[src/rtl/inst_prefetch_queue.sv]
// Instruction prefetch queue: owns the fetch PC, issues word requests over
// req/gnt + rvalid, buffers returned words with their PCs in an in-order
// queue and hands them to decode over valid/ready. A redirect flushes the
// queue and drops every response still in flight.

package inst_prefetch_queue_pkg;
  typedef struct packed {
    logic [31:0] pc;
    logic [31:0] inst;
  } ipq_entry_t;

  localparam logic [31:0] IPQ_NOP = 32'h0000_0013;
endpackage

// One queue slot: a write-enabled register holding {pc, inst}.
module ipq_slot
  import inst_prefetch_queue_pkg::*;
(
  input  logic       CK_REF,
  input  logic       int_rst_n,
  input  logic       wr_en,
  input  ipq_entry_t wr_data,
  output ipq_entry_t q
);

  // Capture the pushed entry; contents are don't-care while the slot is unused.
  always_ff @(posedge CK_REF or negedge int_rst_n) begin
    if (!int_rst_n)  q <= '0;
    else if (wr_en)  q <= wr_data;
  end

endmodule

module inst_prefetch_queue
  import inst_prefetch_queue_pkg::*;
#(
  parameter int          DEPTH           = 4,
  parameter int          MAX_OUTSTANDING = 2,
  parameter logic [31:0] RESET_PC        = 32'h0000_0000
) (
  input  logic        CK_REF,
  input  logic        int_rst_n,
  input  logic        HALT,
  input  logic        REDIRECT_VALID,
  input  logic [31:0] REDIRECT_PC,
  output logic        IMEM_REQ,
  output logic [31:0] IMEM_ADDR,
  input  logic        IMEM_GNT,
  input  logic        IMEM_RVALID,
  input  logic [31:0] IMEM_RDATA,
  output logic        DEC_VALID,
  output logic [31:0] DEC_INST,
  output logic [31:0] DEC_PC,
  input  logic        DEC_READY
);

  localparam int PW = $clog2(DEPTH);
  localparam int CW = PW + 1;

  localparam logic [CW-1:0] ONE_C   = CW'(1);
  localparam logic [CW-1:0] ZERO_C  = '0;
  localparam logic [CW:0]   DEPTH_C = (CW+1)'(DEPTH);
  localparam logic [CW-1:0] MAXO_C  = CW'(MAX_OUTSTANDING);
  localparam logic [PW-1:0] PONE_C  = PW'(1);

  logic [CW-1:0] count, outstanding, discard;
  logic [PW-1:0] wr_ptr, rd_ptr;
  logic [31:0]   fetch_pc, resp_pc;
  logic [CW:0]   reserved;
  logic [31:0]   redirect_pc;

  logic grant, rsp, push, pop;

  ipq_entry_t [DEPTH-1:0] slot_q;
  logic       [DEPTH-1:0] slot_we;
  ipq_entry_t             push_entry, head;

  // Low bits of the redirect target are forced to a word boundary.
  assign redirect_pc = REDIRECT_PC & 32'hFFFF_FFFC;

  // Queue slots plus in-flight requests; a request only issues if its
  // response already has a slot reserved, so the queue cannot overflow.
  assign reserved = {1'b0, count} + {1'b0, outstanding};

  // Reset gates the request directly so it drops the instant reset asserts.
  assign IMEM_REQ  = int_rst_n && !HALT && !REDIRECT_VALID &&
                     (reserved < DEPTH_C) && (outstanding < MAXO_C);
  assign IMEM_ADDR = fetch_pc;

  assign grant = IMEM_REQ && IMEM_GNT;
  // A stray rvalid with nothing in flight is not a response.
  assign rsp   = IMEM_RVALID && (outstanding != ZERO_C);
  assign push  = rsp && (discard == ZERO_C) && !REDIRECT_VALID;
  assign pop   = DEC_VALID && DEC_READY && !HALT && !REDIRECT_VALID;

  assign push_entry = '{pc: resp_pc, inst: IMEM_RDATA};

  // Storage array: one slot per entry, written at the tail pointer.
  for (genvar i = 0; i < DEPTH; i++) begin : g_slot
    assign slot_we[i] = push && (wr_ptr == PW'(i));
    ipq_slot u_slot (
      .CK_REF    (CK_REF),
      .int_rst_n (int_rst_n),
      .wr_en     (slot_we[i]),
      .wr_data   (push_entry),
      .q         (slot_q[i])
    );
  end

  // Decode side is driven purely from registered state (no path from DEC_READY).
  assign head      = slot_q[rd_ptr];
  assign DEC_VALID = (count != ZERO_C);
  assign DEC_INST  = DEC_VALID ? head.inst : IPQ_NOP;
  assign DEC_PC    = DEC_VALID ? head.pc   : resp_pc;

  // In-flight request counter: grant increments, response decrements.
  always_ff @(posedge CK_REF or negedge int_rst_n) begin
    if (!int_rst_n) begin
      outstanding <= '0;
    end else begin
      case ({grant, rsp})
        2'b10:   outstanding <= outstanding + ONE_C;
        2'b01:   outstanding <= outstanding - ONE_C;
        default: outstanding <= outstanding;
      endcase
    end
  end

  // Discard counter: a redirect marks everything still in flight after this
  // cycle's response as stale; since discard never exceeds outstanding this
  // also covers back-to-back redirects without double counting.
  always_ff @(posedge CK_REF or negedge int_rst_n) begin
    if (!int_rst_n) begin
      discard <= '0;
    end else if (REDIRECT_VALID) begin
      discard <= rsp ? (outstanding - ONE_C) : outstanding;
    end else if (rsp && (discard != ZERO_C)) begin
      discard <= discard - ONE_C;
    end
  end

  // Queue occupancy and pointers; redirect empties the queue.
  always_ff @(posedge CK_REF or negedge int_rst_n) begin
    if (!int_rst_n) begin
      count  <= '0;
      wr_ptr <= '0;
      rd_ptr <= '0;
    end else if (REDIRECT_VALID) begin
      count  <= '0;
      wr_ptr <= '0;
      rd_ptr <= '0;
    end else begin
      if (push) wr_ptr <= wr_ptr + PONE_C;
      if (pop)  rd_ptr <= rd_ptr + PONE_C;
      case ({push, pop})
        2'b10:   count <= count + ONE_C;
        2'b01:   count <= count - ONE_C;
        default: count <= count;
      endcase
    end
  end

  // Fetch PC advances per grant; response PC advances per kept word.
  always_ff @(posedge CK_REF or negedge int_rst_n) begin
    if (!int_rst_n) begin
      fetch_pc <= RESET_PC;
      resp_pc  <= RESET_PC;
    end else if (REDIRECT_VALID) begin
      fetch_pc <= redirect_pc;
      resp_pc  <= redirect_pc;
    end else begin
      if (grant) fetch_pc <= fetch_pc + 32'd4;
      if (push)  resp_pc  <= resp_pc + 32'd4;
    end
  end

endmodule

[config.mk]
export PLATFORM = asap7
export DESIGN_NAME = inst_prefetch_queue
export DESIGN_NICKNAME = d
export VERILOG_FILES = /design/src/rtl/inst_prefetch_queue.sv
export SDC_FILE = /design/constraint.sdc
export NUM_CORES = 1
export LEC_CHECK = 0
export BUFFER_PORTS_ARGS = -buffer_cell BUFx2_ASAP7_75t_R
export CELL_PAD_IN_SITES_DETAIL_PLACEMENT = 1
export CELL_PAD_IN_SITES_GLOBAL_PLACEMENT = 2
export CORE_MARGIN = 1
export CORE_UTILIZATION = 45
export CORNER = BC
export CTS_BUF_LIST = BUFx8_ASAP7_75t_R
export DETAILED_ROUTE_END_ITERATION = 8
export PLACE_DENSITY_LB_ADDON = 0.1
export REMOVE_ABC_BUFFERS = 1
export SYNTH_ARGS = -nofsm -noshare
export SYNTH_HDL_FRONTEND = slang
export SYNTH_SLANG_ARGS = --single-unit
[constraint.sdc]
# times in ps, capacitances in fF
create_clock -name CK_REF -period 610 [get_ports CK_REF]
set_input_delay 61 -clock CK_REF [delete_from_list [all_inputs] [get_ports CK_REF]]
set_output_delay 61 -clock CK_REF [all_outputs]
set_load 2 [all_outputs]
; ---- Word level (Yosys, flattened, before mapping)
; Index checks and enable logic that the tools add are counted.
[totals]
latchBits = 0
out_inout_bits = 98
n_memories = 0
ff_bits = 333
romBits = 0
elab_cells = 82
ram_bits = 0
[classes]
magnitude_cmp = 3
n_addsub = 10
bitwise = 0
shift = 0
n_div = 0
n_mul = 0
reduce_logical = 29
n_mux = 18
eq_ne = 7
[ops]
columns = op, n
row1 = $mux 32, 6
row2 = $bmux 64 s2, 1
row3 = $add 32x3->32 const B, 2
row4 = $mux 64, 1
row5 = $logic_and 1x1->1, 16
row6 = $mux 3, 4
row7 = $pmux 3 s2, 2
row8 = $reduce_bool 3->1, 4
row9 = $reduce_bool 2->1, 5
row10 = $sub 3x1->3 const B, 3
row11 = $eq 2x2->1 const B, 4
row12 = $mux 2, 4
row13 = $add 3x1->3 const B, 2
row14 = $eq 2x1->1 const B, 3
row15 = $add 2x1->2 const B, 2
row16 = $add 3x3->4, 1
row17 = $lt 4x3->1 const B, 1
row18 = $logic_not 3->1, 1
row19 = $lt 2x3->1 const B, 1
row20 = $lt 3x2->1 const B, 1
row21 = $logic_not 1->1, 2
row22 = $logic_not 2->1, 1

; ---- Depth between registers and ports, before layout
; Gate-level depths: netlist of run 1.
[logic_depth]
depth_word = 8
depth_mapped = 10
ltp_nobuf = 8

; ---- Hierarchy
; Synthesis of run 1 repeated with hierarchy kept, for this count alone.
[unflattened]
hier_cells = 2092
hier_area_um2 = 279.528
[by_module_without_submodules]
columns = module, area_per_inst_um2, cells_per_inst, instances
row1 = ipq_slot, 41.626, 271, 4
row2 = inst_prefetch_queue, 113.024, 1008, 1

; ---- Least setup slack after synthesis of run 1
; OpenSTA, ideal clock, no wires.
[synth_timing]
kind = input to register
from = input IMEM_RVALID
to = register count[2]
setup_slack_ps = 335.0
path_buffers = 3
setup_time_ps = 14.6
arrival_time_ps = 260.3
required_time_ps = 595.4
cell_stages = 10
path_cell_list = BUFx2 -> INVx1 -> OR5x1 -> BUFx2 -> BUFx2 -> AND2x2 -> FAx1 -> AND3x1 -> OA21x2 -> OR3x1
[synth_between]
elab_chain_cells = 6
elab_cells_between_ends = 8
[synth_rtl]
columns = element, line_no
row1 = start: declaration, 49  ; input logic IMEM_RVALID,
row2 = $logic_and 1x1->1 (*), 92  ; assign rsp = IMEM_RVALID && (outstanding != ZERO_C);
row3 = $logic_and 1x1->1 (*) (2 in series), 93  ; assign push = rsp && (discard == ZERO_C) && !REDIRECT_VALID;
row4 = $eq 2x1->1 or $eq 2x2->1 (tied branches), 155  ; case ({push, pop})
row5 = $pmux 3 s2, 155
row6 = $mux 3, 148  ; end else if (REDIRECT_VALID) begin
row7 = end signal: assignment, 156  ; 2'b10: count <= count + ONE_C;
row8 = end signal: assignment, 157  ; 2'b01: count <= count - ONE_C;
row9 = end signal: assignment, 158  ; default: count <= count;
row10 = end: declaration, 66  ; logic [CW-1:0] count, outstanding, discard;
; Mark *: on every way between the ends. The rest lies on a longest branch, timed or not.
; A chain may end at the register's enable or synchronous reset.

; ---- Worst setup path after layout of run 1
[layout_timing]
from = register rd_ptr[0]
to = output DEC_INST[30]
[layout_between]
elab_chain_cells = 3
[layout_rtl]
columns = element, line_no
row1 = start: declaration, 67  ; logic [PW-1:0] wr_ptr, rd_ptr;
row2 = start signal: assignment, 154  ; if (pop) rd_ptr <= rd_ptr + PONE_C;
row3 = $bmux 64 s2, 111  ; assign head = slot_q[rd_ptr];
row4 = $mux 64 (implied by the code), 111
row5 = $mux 32, 113  ; assign DEC_INST = DEC_VALID ? head.inst : IPQ_NOP;
row6 = end: declaration, 52  ; output logic [31:0] DEC_INST,
; No other way between the ends. The select of a mux whose other input is x is not followed.

==> results of run 1 <==
[power by group through the flow]
| stage | registers [W] | clock network [W] | logic [W] |
|---|---|---|---|
| floorplan | 0.00109 | 0 | 0.000841 |
| global placement | 0.00108 | 0 | 0.00104 |
| detailed placement | 0.00108 | 0 | 0.00105 |
| CTS | 0.00106 | 0.000700 | 0.00105 |
| global route | 0.00108 | 0.000727 | 0.00110 |
| finish | 0.00106 | 0.000691 | 0.00105 |
[synthesized netlist by cell type (all sizes together) (12+ instances only)]
master	instances	area share
OAI21	13	0.0059
OA211	131	0.060
DFFASRHQN	321	0.47
NOR2	77	0.026
AOI21	95	0.043
AO22	12	0.0061
OR4	28	0.011
BUF	157	0.046
AND3	16	0.0055
OA21	97	0.039
AO21	212	0.072
AND2	180	0.061
INV	180	0.031
NAND2	171	0.058
OR2	15	0.0051
OR3	47	0.016
[worst max-delay path, delay by kind of cell, from the launching register on]
family,cells,cell delay [ps]
buffers and inverters,2,58
flip-flops,1,74
AO/OA/AOI/OAI,2,76
[metrics by stage]
step | util | cells | hold slack, ps | TNS (ps)
floorplan | - | 1992 | 36.8 | -9561
global route | 0.510 | 2425 | 5.54 | 0
finish | 0.510 | 2425 | 9.70 | 0
detailed placement | 0.491 | 2350 | 38.2 | 0
CTS | 0.510 | 2425 | 5.74 | 0
global placement | 0.491 | 2350 | 37.8 | 0
[cell type report]
cell class	instances	area, um2	area share
sequential	321	122	0.422
multi-input combinational	1166	115	0.399
tie	325	14.2	0.0493
timing repair buffer	184	14.1	0.0490
clock buffer	51	8.92	0.0309
inverter	180	7.89	0.0273
tap	176	5.13	0.0178
clock inverter	22	1.44	0.00500
[registers in the layout (all words and copies together), names as in the netlist]
register,cells
IMEM_ADDR,30
count,3
discard,3
g_slot.u_slot.q,248
outstanding,3
rd_ptr,2
resp_pc,30
wr_ptr,2
[worst max-delay path by stage]
stage	from	to	slack (ps)	depth (start not counted)
5_1_grt	rd_ptr[0]$_DFFE_PN0P_	DEC_PC[7]	202	6
3_3_place_gp	REDIRECT_VALID	g_slot[3].u_slot.q[4]$_DFFE_PN0P_	168	7
3_5_place_dp	REDIRECT_VALID	g_slot[3].u_slot.q[4]$_DFFE_PN0P_	166	7
6_report	rd_ptr[0]$_DFFE_PN0P_	DEC_INST[30]	211	4
4_1_cts	rd_ptr[1]$_DFFE_PN0P_	DEC_PC[24]	214	5
2_1_floorplan	rd_ptr[0]$_DFFE_PN0P_	DEC_PC[27]	-281	4
[layout by cell type, fill, tap and decap left out, types with 9 or more instances in the layout]
cell type	n
AO221x1	11
NOR2x1	77
OR3x1	46
NAND2x1	171
TIEHIx1	321
AO21x1	212
XOR2x2	9
AND3x1	12
OR2x2	15
INVx1	190
AOI21x1	95
DFFASRHQNx1	321
INVx2	9
BUFx3	14
BUFx8	51
OR5x1	11
OA211x2	131
AO32x1	11
OA21x2	97
BUFx2	163
OAI21x1	13
OR4x1	27
AND2x2	180
AO22x1	12
XNOR2x2	11
[cell families (layout without fill, tap and decap cells)]
kind of cell / after synthesis / in the layout / synth area share
AO/OA/AOI/OAI: 585 / 585 / 0.239
XOR/XNOR: 20 / 20 / 0.0125
adder cells (fa/ha/maj): 1 / 1 / 0.000796
buffers and inverters: 337 / 437 / 0.0766
flip-flops: 321 / 321 / 0.474
other: 2 / 325 / 0.000341
AND/OR/NAND/NOR: 560 / 560 / 0.196
[per-layer routing]
layer | vias up | track usage | part of all wire
M7 | - | 0 | 0
M6 | 0 | 0 | 0
M5 | 0 | 0.0202 | 0.023
M4 | 147 | 0.0243 | 0.083
M3 | 1000 | 0.233 | 0.50
M2 | 10800 | 0.273 | 0.40
M1 | 6581 | - | -
==> impl_metrics.tcl, run 1 <==
set metrics [dict create \
    die_y_um 25.9 \
    power_w 0.00280 \
    yosysWarnings 1 \
    p_leak_nw 153 \
    post_cts_resized 0 \
    initial_core_util 0.453 \
    fin_skew_ps 5.00 \
    critPathSlowestCell "DFFASRHQNx1" \
    fmax_ghz 2.51 \
    slowest_delay_ps 74 \
    routed_wl_um 6330 \
    drt-m2-wl_um 2500 \
    clock_path_buffers 3 \
    ir_worst_vdd_mv 2.04 \
    die_w_um 25.9 \
    m3_length_um 3150 \
    dieArea_um2 670 \
    comb_power_share 0.373 \
    postSynthCellCount 1826 \
    tritoncts "done" \
    pwr_density_cell_mw_per_mm2 9710 \
    cts.reportedPaths.clkPinSlew_ps 12 \
    p_sw_w 0.000966 \
    place.gp.congestion 0.559 \
    cts_buffers 40 \
    synth-seq-area-share 0.474 \
    drt_iter0_drc 402 \
    grt_setup_unrepaired "no" \
    crit_chain "BUFx6f -> OA211x2 -> OA21x2 -> BUFx2" \
    yosysUniqueCellTypes 35 \
    finalCriticalPeriod_ps 399 \
    areaGrowthSynthToFinish_pct 12.5 \
    worstRegToRegCells 5 \
    routedWlPerCell_um 2.61 \
    grtUsageTotal 0.113 \
    reg2reg_to "g_slot[3].u_slot.q[29]$_DFFE_PN0P_" \
    viasPerCell 7.63 \
    avgSynthCellArea_um2 0.140 \
    ys.flop_type "DFFASRHQNx1" \
    p_int_w 0.00183 \
    seqPwrFrac 0.380 \
    fillers 3881 \
    place_hpwl_um 3790 \
    grt_pass1_vias 17400 \
    cts_setup_buffers 0 \
    syn_area_um2 257 \
    final_hold_viol_count 0 \
    max_slew_margin 0.219 \
    clock_latency_ps 66 \
    r2r-start "outstanding[0]$_DFFE_PN0P_" \
    grt_pass1_wl_um 9610 \
    drc 0 \
    core-area_um2 566 \
    fin_ws_ps 211 \
    final_cell_area_um2 289 \
    grt-ovfl-total 0 \
    cts_max_level 2 \
    cp_max_fo 99 \
    whs_path_depth 2 \
    io_buffers 162 \
    drive_gt1_frac 0.310 \
    wl_m4_um 527 \
    ys_ff_latch 321 \
    ys_async_sr_fraction 1.00 \
    run_status "finished, final reports clean" \
    clock_sink_count 321 \
    min-delay-start "REDIRECT_PC[3]" \
    start_kind "flip-flop" \
    hp-class "input port to flip-flop" \
    slew_violations 0 \
    worst_pin_slew_ps 250 \
    dp_slack_ps 166 \
    reg2reg_setup_slack_ps 243 \
    pwr-share-clk 0.247 \
    postRouteAntennaNets 0 \
    worstSetupEndpointType "primary output" \
    critical_path_arrival_ps 338 \
    required_ps 549 \
    placement_rows 88 \
    drv_cap 0 \
    clockRootBuffer "BUFx8" \
    dr.pass1.iters 4 \
    pin_count 169 \
    grt_max_degree 109 \
    nets 2290 \
    fin_crit_sh 0.654 \
    crit_type "flip-flop to primary output" \
    via_count 18500 \
    antenna_cells 0 \
    hold_end "resp_pc[3]$_DFFE_PN0P_" \
    holdBufCountCts 2 \
    placed_area_um2 278 \
    swShare 0.345 \
    setup_viol 0 \
]
(Power assumes the default switching activity.)
==> inputs of run 2 (changes only) <==
- CORE_UTILIZATION: 45 -> 38
- clock period: 610 -> 330 ps (I/O delays scaled with it)
==> run 2 against run 1 <==
Net effect:
- global-route usage fell by 0.91 points
- via count increased by 4.0%
- clock skew up 0.67 ps
- worst hold slack got worse by 6.8 ps
- design area grew 4.9%
- register-to-register slack worse by 190 ps
- worst setup slack got worse by 200 ps
- critical path depth grew 2
- critical path type unchanged
- largest cell class unchanged
- largest power group is now combinational logic
==> impl_metrics.tcl, run 2 (synthesis gave the netlist of run 1 again) <==
set metrics [dict create \
    hp-class "input port to async pin" \
    power_w 0.00521 \
    place.gp.congestion 0.556 \
    drive_gt1_frac 0.354 \
    dieArea_um2 783 \
    placement_rows 95 \
    slew_violations 0 \
    viasPerCell 7.29 \
    cts_buffers 41 \
    dp_slack_ps 57.5 \
    dr.pass1.iters 4 \
    fin_ws_ps 14.4 \
    p_leak_nw 164 \
    routed_wl_um 6810 \
    pin_count 169 \
    clock_latency_ps 66 \
    cts.reportedPaths.clkPinSlew_ps 11 \
    die_w_um 28.0 \
    drc 0 \
    largest_register "g_slot.u_slot.q" \
    grt_setup_unrepaired "no" \
    worstSetupEndpointType "primary output" \
    routedWlPerCell_um 2.58 \
    clock_sink_count 321 \
    pwr_density_cell_mw_per_mm2 17200 \
    grt_pass1_wl_um 10400 \
    required_ps 297 \
    start_kind "flip-flop" \
    clockRootBuffer "BUFx8" \
    tritoncts "done" \
    drv_cap 0 \
    run_status "finished, final reports clean" \
    final_hold_viol_count 0 \
    cp_max_fo 37 \
    setup_viol 0 \
    die_y_um 28.0 \
    place_hpwl_um 4280 \
    grt_pass1_vias 18000 \
    fmax_ghz 3.17 \
    grt-ovfl-total 0 \
    worst_pin_slew_ps 303 \
    antenna_cells 0 \
    finalCriticalPeriod_ps 316 \
    grtUsageTotal 0.103 \
    max_slew_margin 0.0536 \
    drt_iter0_drc 374 \
    via_count 19200 \
    io_buffers 162 \
    crit_type "flip-flop to primary output" \
    fin_crit_sh 0.956 \
    initial_core_util 0.386 \
    ir_worst_vdd_mv 4.71 \
    timing.setup.tns_ps 0 \
    critical_path_arrival_ps 283 \
    fin_skew_ps 5.68 \
    fillers 4389 \
    nets 2452 \
    core-area_um2 665 \
    areaGrowthSynthToFinish_pct 18.0 \
    largest_reg_flops 248 \
    grt_max_degree 114 \
    final_cell_mix "321 x DFFASRHQNx1, 321 x TIEHIx1, 283 x BUFx2" \
    clock_path_buffers 3 \
    cts_max_level 2 \
    final_core_util 0.455 \
    postRouteAntennaNets 0 \
]
==> run 2: changes by cell type in the layout (fill, tap and decap cells not counted), sizes merged <==
cell,change
INV,-7
CKINVDC,-1
BUF,+160
==> run 2: worst max-delay path, cell delays in order (launching register included) <==
cell,delay [ps]
DFFASRHQNx1,57
AND3x1,29
INVx2,11
BUFx6f,19
OA211x2,47
AOI21x1,9
BUFx2,20
==> run 2: stage by stage <==
step	hold WS, ps	instances	cell area [um2]
after floorplan	16.1	1992	259
after global placement	33.8	2451	284
after detailed placement	33.4	2451	284
after CTS	0.200	2637	302
after global routing	0.519	2639	303
final	2.91	2639	303
==> run 2: power breakdown <==
| group | internal [W] | switching [W] | total, W |
|---|---|---|---|
| Combinational | 0.00104 | 0.000985 | 0.00202 |
| Clock | 0.000692 | 0.000545 | 0.00124 |
| Sequential | 0.00169 | 0.000262 | 0.00195 |
==> run 2: cell type report <==
type / count / area [um2] / area share
clock buffer: 50 / 8.75 / 0.0289
clock inverter: 14 / 0.685 / 0.00226
timing repair buffer: 345 / 27.3 / 0.0901
tap: 238 / 6.94 / 0.0229
inverter: 180 / 7.89 / 0.0261
multi-input combinational: 1166 / 115 / 0.381
sequential: 321 / 122 / 0.402
tie: 325 / 14.2 / 0.0470
==> run 2: what timing repair did <==
item | CTS | global route
hold endpoints to repair | 228 | 0
hold buffers | 122 | 0
endpoints found under the setup margin | 0 | 11
setup buffers | 0 | 2
gates resized for setup | 0 | 0
==> run 2: worst paths after layout <==
path,start,end,slack [ps],cells after the start
hold reg to reg,g_slot[2].u_slot.q[53]$_DFFE_PN0P_,g_slot[2].u_slot.q[53]$_DFFE_PN0P_,38,1
setup / recovery,count[2]$_DFFE_PN0P_,DEC_PC[23],14,6
hold / removal,int_rst_n,g_slot[0].u_slot.q[37]$_DFFE_PN0P_,3,4
setup reg to reg,outstanding[0]$_DFFE_PN0P_,g_slot[1].u_slot.q[4]$_DFFE_PN0P_,50,6
max in group asynchronous,int_rst_n,g_slot[1].u_slot.q[29]$_DFFE_PN0P_,224,4
min in group CK_REF,REDIRECT_PC[22],IMEM_ADDR[22]$_DFFE_PN0P_,5,5
==> run 2: metal layers <==
metal	vias to the layer above	wire length [um]	track usage
M1	6895	-	-
M2	11300	2820	0.252
M3	881	3360	0.214
M4	146	459	0.0197
M5	4	156	0.0183
M6	4	0	0
M7	-	5	0
